[config.mk]
export PLATFORM = ihp-sg13g2
export DESIGN_NAME = esn_readout
export DESIGN_NICKNAME = d
export VERILOG_FILES = /design/src/rtl/esn_readout.sv
export SDC_FILE = /design/constraint.sdc
export NUM_CORES = 2
export LEC_CHECK = 0
export BUFFER_PORTS_ARGS = -buffer_cell sg13g2_buf_2
export CORE_MARGIN = 20
export CORE_UTILIZATION = 33
export CTS_CLUSTER_DIAMETER = 30
export CTS_CLUSTER_SIZE = 6
export DETAILED_ROUTE_END_ITERATION = 10
export PLACE_DENSITY = 0.57
export SLEW_MARGIN = 5
export SYNTH_ARGS = -nofsm -noshare
export SYNTH_HDL_FRONTEND = slang
export SYNTH_SLANG_ARGS = --single-unit
[constraint.sdc]
create_clock -name clk -period 7.18 [get_ports clk]
set_input_delay 1.436 -clock clk [delete_from_list [all_inputs] [get_ports clk]]
set_output_delay 1.436 -clock clk [all_outputs]
set_load 0.02 [all_outputs]
[src/rtl/esn_readout.sv]
// Readout y = sum Wout[i]*x[i] (Q3.12), two multipliers over 4 beats; ESN_READOUT_SAT_EN saturates, else wraps.
// Latency 5 cycles from ADDR_OUT change; no backpressure: samples arriving mid-MAC are dropped and raise OVERRUN.
module esn_readout #(
   parameter int FRAC_BITS = 12,
   parameter int AW        = 6
) (
   input  logic           clk,
   input  logic           rst_N,
   input  logic [127:0]   XSTATE,
   input  logic [AW-1:0]  ADDR_OUT,
   input  logic           wout_we,
   input  logic [2:0]     wout_addr,
   input  logic [15:0]    wout_data,
   output logic [15:0]    Y,
   output logic           Y_VALID,
   output logic [AW-1:0]  Y_ADDR,
   output logic           OVERRUN
);
   typedef enum logic {S_IDLE, S_MAC} state_t;

   state_t              state_q, state_d;
   logic [AW-1:0]       last_addr_q, last_addr_d;
   logic [AW-1:0]       tag_addr_q, tag_addr_d;
   logic [AW-1:0]       y_addr_q, y_addr_d;
   logic [7:0][15:0]    wshadow_q, wshadow_d;
   logic [7:0][15:0]    wact_q, wact_d;
   logic [7:0][15:0]    snap_q, snap_d;
   logic signed [34:0]  acc_q, acc_d;
   logic [1:0]          beat_q, beat_d;
   logic [15:0]         y_q, y_d;
   logic                y_vld_q, y_vld_d;
   logic                overrun_q, overrun_d;

   logic                new_sample, capture, mac_en, done, drop;
   logic [2:0]          idx_hi, idx_lo;
   logic signed [31:0]  prod_hi, prod_lo;
   logic signed [34:0]  acc_sum, shifted;
   logic [15:0]         y_res;

   always_ff @(posedge clk) begin
      if (!rst_N) begin
         state_q     <= S_IDLE;
         last_addr_q <= '0;
         tag_addr_q  <= '0;
         y_addr_q    <= '0;
         wshadow_q   <= '0;
         wact_q      <= '0;
         snap_q      <= '0;
         acc_q       <= '0;
         beat_q      <= '0;
         y_q         <= '0;
         y_vld_q     <= 1'b0;
         overrun_q   <= 1'b0;
      end else begin
         state_q     <= state_d;
         last_addr_q <= last_addr_d;
         tag_addr_q  <= tag_addr_d;
         y_addr_q    <= y_addr_d;
         wshadow_q   <= wshadow_d;
         wact_q      <= wact_d;
         snap_q      <= snap_d;
         acc_q       <= acc_d;
         beat_q      <= beat_d;
         y_q         <= y_d;
         y_vld_q     <= y_vld_d;
         overrun_q   <= overrun_d;
      end
   end

   assign new_sample = (ADDR_OUT != last_addr_q);

   always_comb begin
      state_d = state_q;
      case (state_q)
         S_IDLE:  if (new_sample) state_d = S_MAC;
         S_MAC:   if (beat_q == 2'd3 && !new_sample) state_d = S_IDLE;
         default: state_d = S_IDLE;
      endcase
   end

   // A sample landing on beat 3 is captured in the same cycle (back-to-back).
   always_comb begin
      capture = 1'b0;
      mac_en  = 1'b0;
      done    = 1'b0;
      drop    = 1'b0;
      case (state_q)
         S_IDLE: capture = new_sample;
         S_MAC: begin
            mac_en  = 1'b1;
            done    = (beat_q == 2'd3);
            capture = done && new_sample;
            drop    = !done && new_sample;
         end
         default: ;
      endcase
   end

   // Beat b consumes words 7-2b and 6-2b.
   assign idx_hi  = {~beat_q, 1'b1};
   assign idx_lo  = {~beat_q, 1'b0};
   assign prod_hi = $signed(snap_q[idx_hi]) * $signed(wact_q[idx_hi]);
   assign prod_lo = $signed(snap_q[idx_lo]) * $signed(wact_q[idx_lo]);
   assign acc_sum = acc_q + 35'(prod_hi) + 35'(prod_lo);
   assign shifted = acc_sum >>> FRAC_BITS;

   always_comb begin
      y_res = shifted[15:0];
`ifdef ESN_READOUT_SAT_EN
      if (shifted > 35'sd32767)
         y_res = 16'h7FFF;
      else if (shifted < -35'sd32768)
         y_res = 16'h8000;
`endif
   end

   always_comb begin
      last_addr_d = ADDR_OUT;
      tag_addr_d  = tag_addr_q;
      y_addr_d    = y_addr_q;
      wshadow_d   = wshadow_q;
      wact_d      = wact_q;
      snap_d      = snap_q;
      acc_d       = acc_q;
      beat_d      = beat_q;
      y_d         = y_q;
      y_vld_d     = 1'b0;
      overrun_d   = overrun_q | drop;
      if (wout_we)
         wshadow_d[wout_addr] = wout_data;
      if (mac_en) begin
         acc_d  = acc_sum;
         beat_d = beat_q + 2'd1;
      end
      if (done) begin
         y_d      = y_res;
         y_addr_d = tag_addr_q;
         y_vld_d  = 1'b1;
      end
      if (capture) begin
         snap_d     = XSTATE;
         tag_addr_d = ADDR_OUT;
         wact_d     = wshadow_q;
         acc_d      = '0;
         beat_d     = '0;
      end
   end

   assign Y       = y_q;
   assign Y_VALID = y_vld_q;
   assign Y_ADDR  = y_addr_q;
   assign OVERRUN = overrun_q;
endmodule
==> Word-level counts from Yosys, hierarchy flattened <==
Cells that the tools add are included.
{ "op_classes": {"add_sub_neg": 3, "multipliers": 2, "n_div": 0, "magnitude_cmp": 4, "eq_ne": 2, "n_shift": 0, "muxes": 19, "bitwise": 4, "n_reduce_logical": 7} }
{ "op_table": {"columns": ["cell", "count"], "rows": [
  ["binary-select mux 16 bit (select 2 bit)", 4],
  ["bitwise mux 128 bit", 1],
  ["two-way mux 16 bit", 5],
  ["adder 35 x 32 -> 35 bit", 2],
  ["multiplier 16 x 16 -> 32 bit", 2],
  ["demux 16 bit (select 3 bit)", 1],
  ["less-than comparator 3 x 4 -> 1 bit (second input constant)", 3],
  ["two-way mux 1 bit", 6],
  ["inequality test 6 bit", 1],
  ["logical AND 1 bit", 4],
  ["one-hot mux 1 bit (2 select lines)", 2],
  ["greater-or-equal comparator 3 x 1 -> 1 bit (second input constant)", 1],
  ["adder 2 x 1 -> 2 bit (second input constant)", 1],
  ["== test 2 bit (second input constant)", 1],
  ["logical NOT 1 bit", 2],
  ["inverter 1 bit", 2],
  ["inverter 2 bit", 1],
  ["OR reduction 2 bit", 1],
  ["bitwise OR 1 bit", 1]
]} }
{ "totals": {"reg_bits": 458, "latchBits": 0, "ram_bits": 0, "romBits": 0, "wordCells": 74, "memories": 0} }

==> Longest topological paths before layout <==
{ "depth": {"ltp_word": 6, "ltp_mapped": 48, "ltp_nobuf": 32} }

==> Worst setup path after synthesis <==
OpenSTA, ideal clock, no wires.
{ "synth_timing": {"path_type": "register -> register", "start": "register beat_q[0]", "end": "register acc_q[27]", "setup_time_ps": 126, "t_arrival_ps": 5085, "required_ps": 7054, "path_slack_ps": 1969, "path_stages_with_launch": 43, "path_buffers": 10, "synth_period_minus_slack_ps": 5211, "cell_sequence": "dfrbpq_1 buf_8 buf_16 mux4_1 buf_2 buf_4 nand4_1 a21oi_1 nand2_1 mux2_1 xnor2_1 xnor2_1 xor2_1 xnor2_1 xnor2_1 and3_1 buf_1 o21ai_1 [... 7 more ...] nand2b_1 a221oi_1 buf_4 nor2_1 a221oi_1 or3_1 buf_4 nor4_1 nor4_2 a22oi_1 nor4_2 o21ai_1 buf_4 a221oi_1 o21ai_1 a21o_1 nand3_1 a21oi_2"} }
{ "synth_between": {"elab_chain_len": 6} }
{ "synth_rtl": {"columns": ["item", "line", "rtl"], "rows": [
  ["from (decl)", "29", "logic [1:0] beat_q, beat_d;"],
  ["from (signal assigned)", "63", "beat_q <= beat_d;"],
  ["inverter 2 bit", "100, 101", null],
  ["binary-select mux 16 bit (select 2 bit)", "102", "assign prod_hi = $signed(snap_q[idx_hi]) * $signed(wact_q[idx_hi]);"],
  ["two-way mux 16 bit (not written as such)", "102", null],
  ["multiplier 16 x 16 -> 32 bit", "102", null],
  ["adder 35 x 32 -> 35 bit (2 in series)", "104", "assign acc_sum = acc_q + 35'(prod_hi) + 35'(prod_lo);"],
  ["to (signal assigned)", "49", "acc_q <= '0;"],
  ["to (signal assigned)", "62", "acc_q <= acc_d;"],
  ["to (decl)", "28", "logic signed [34:0] acc_q, acc_d;"]
]} }
Parallel ways exist; a longest one is shown, timed or not. The select of a mux whose other input is x is not followed.
A chain may end at the register's enable or synchronous reset.

==> Worst setup path in the final report <==
{ "layout_timing": {"start": "register beat_q[1]", "end": "register acc_q[27]"} }
The elaborated chain is that of the path after synthesis.

==> metrics <==
post-synth cell types=36; share of layout cells above drive strength 1=6.94%; Metal3 Use GR=a little over an eighth; Metal4 usage=less than 1%; Root Driver=buf_16; max_cap viols=0; CP peak stage delay=0.36 ns; routed wire length=between 200000 and 250000 um; row count=134; Max Freq=around 150 MHz; residual DRC count=0; die width=553 um; ys flop type=dfrbpq_1; CP Capture Type=flop; Synth area leader=dfrbpq_1; HP Class=flop to flop; worst endpoint required time=7.46 ns; Post-Syn Area=86800 sq um; total CTS buffers=197; Final Cycle Share=92.6%; Clock Sink Count=451; #FFs+latches synth=451; register area share after synthesis=roughly a quarter; clock tree buffer depth=4; max-fanout violation count=1; CTS tree=done; Yosys warning count=1; Detail Route Antenna Nets=0; Fin Hold WS=0.294 ns; nets=7323; n_taps=0; final non-filler cell total=7277; Ports=180; largest net degree at the start of global routing=17; grt ovf=0; most common cell in the netlist=nand2_1; Fin. Hold Viols=0; CP max stage cell=a21oi_1; hold_buf cts=0; dpl ws=0.0350 ns; HPWL Detailed=164000 um; Buffers on Ports=about 180; wire length per cell=27.6 um; Multi-input gate area=58400 sq um; Fin Clk Skew=0.0210 ns; crit-path max FO=8; overall power=10200 uW; register area=22100 sq um; status=finished, violations left; starting density of the core=33.4%; initial antenna violation count=1; vias in the first global route=about 43k; Vias/cell=6.03; PnR worst setup slack=0.530 ns; Slew @ Worst Pin=0.662 ns; leak pwr=roughly 11 uW; die area=306000 sq um; Final Wtd Congestion=0.508; # fillers=16.4k; clock latency on the worst-skew pair=0.42 ns; GRT Metal2 Usage=around 20%; DP Cell Count=6921; fin area=100000 sq um; CTS H-tree depth=5; Core ar.=260000 sq um; Area Overhead vs Synth=15.7%; slew margin rel.=73.6%; Worst VDD drop=3.47 mV; GR peak layer=Metal2; placed instance area=89400 sq um; Setup CP Type=flop to flop; CP arrival=6.93 ns; Clock Pin Slew Worst Setup and Hold Paths=0.02 ns; first-pass GRT wire length=301000 um; via count=43.9k; post-route minimum period=about 6.6 ns; synth top area cells=dfrbpq_1, xnor2_1, mux2_1; number of DRC markers after the initial detailed-route iteration=between 2k and 2.5k; Mapped Cells=6472; Syn Area/Cell=13.4 sq um; startpoint class of the critical path=flop; n_diodes=0; # setup viols final=0; power per cell area=101 nW/um^2; violated checks=fanout limit; max-slew violation count=0; GR Util All Layers=8.26%; top-area cell type share of the netlist area=25.5%; Chip Height=553 um; top cells by count, synth=nand2_1, xnor2_1, o21ai_1; First-pass DRT Iterations=5
## layout make-up
type	instances	area share, %
multi-input cells	5257	58.1
tie cells	451	3.26
repair buffers	674	5.39
inverters	135	0.732
flip-flops and latches	451	22.0
clock buffers	232	9.98
clock inverters	77	0.497
## critical path, delay by kind of cell, from the launching register on
| kind | cells | cell delay, ns |
|---|---|---|
| buffers and inverters | 3 | 0.60 |
| xor gates and xnor gates | 1 | 0.19 |
| muxes | 1 | 0.29 |
| and+or+nand+nor | 16 | 2.55 |
| AOI/OAI and AO/OA | 14 | 2.56 |
| DFF | 1 | 0.33 |
## worst paths after layout
kind | slack (ns) | to | depth (start not counted) | from
worst max-delay path | 0.53 | acc_q[27]$_SDFFE_PP0P_ | 35 | beat_q[1]$_SDFFE_PP0P_
worst min-delay path | 0.29 | Y_ADDR[0]$_SDFFE_PN0P_ | 2 | Y_ADDR[0]$_SDFFE_PN0P_
worst max register to register | 0.53 | acc_q[27]$_SDFFE_PP0P_ | 35 | beat_q[1]$_SDFFE_PP0P_
worst min register to register | 0.29 | Y_ADDR[0]$_SDFFE_PN0P_ | 2 | Y_ADDR[0]$_SDFFE_PN0P_
## registers in the layout, summed over array words and instances, names as in the netlist
name,count
snap_q,128
wact_q,128
wshadow_q,128
acc_q,28
Y,16
Y_ADDR,6
last_addr_q,6
tag_addr_q,6
beat_q,2
OVERRUN,1
Y_VALID,1
state_q,1
## layer usage
| layer | wire length, um | part of all wire [%] |
|---|---|---|
| Metal2 | 106000 | 53 |
| Metal3 | 86300 | 43 |
| Metal4 | 7720 | 3.9 |
| Metal5 | 27 | 0.013 |
## logic make-up after synthesis
| group | share of synthesized area, % |
|---|---|
| DFF | 25.5 |
| other | 0.00836 |
| and+or+nand+nor | 23.8 |
| buffers and inverters | 7.31 |
| xor gates and xnor gates | 19.0 |
| muxes | 10.5 |
| AOI/OAI and AO/OA | 13.9 |
## power by group
part	internal, uW	switching (uW)	total [uW]
combinational	304	412	717
clock	4490	1430	5930
sequential	3500	34.3	3540
total	8300	1880	10200
## timing repair
action / CTS / global route
setup buffers: 0 / 47
endpoints found under the setup margin: 0 / 14
resized for setup: 0 / 8
## cells in the final DEF (no fill, tap or decap)
cell,Yosys,routed
inv_2,0,35
a221oi_1,53,53
nor4_2,4,4
nor2_1,446,445
a21oi_2,3,4
nand4_1,64,64
mux2_1,371,371
nor3_1,95,93
nand2_2,2,2
mux4_1,63,63
xor2_1,303,303
nand2b_1,157,157
buf_2,93,208
and3_1,27,27
inv_1,135,174
inv_4,0,3
buf_16,3,209
or2_1,64,64
dfrbpq_2,0,1
dfrbpq_1,451,450
xnor2_1,835,835
a21oi_1,397,396
buf_4,63,4
and4_1,25,25
nor4_1,23,23
nor2_2,0,1
nand2_1,909,909
tiehi,1,451
or3_1,25,25
nand3_1,97,97
buf_8,19,30
or4_1,4,4
o21ai_1,487,487
a21o_1,162,162
buf_1,450,455
nand3b_1,21,21
and2_1,433,433
nor2b_1,79,79
nor3_2,2,4
a22oi_1,106,106
## per-stage QoR
| stage | utilization [%] | TNS [ns] |
|---|---|---|
| 6_report | 38.7 | 0 |
| 3_3_place_gp | 34.4 | 0 |
| 2_1_floorplan | - | 0 |
| 5_1_grt | 38.7 | -0.0196 |
| 4_1_cts | 38.5 | 0 |
| 3_5_place_dp | 34.4 | 0 |
Note: power is estimated with default switching activity, not from simulation.
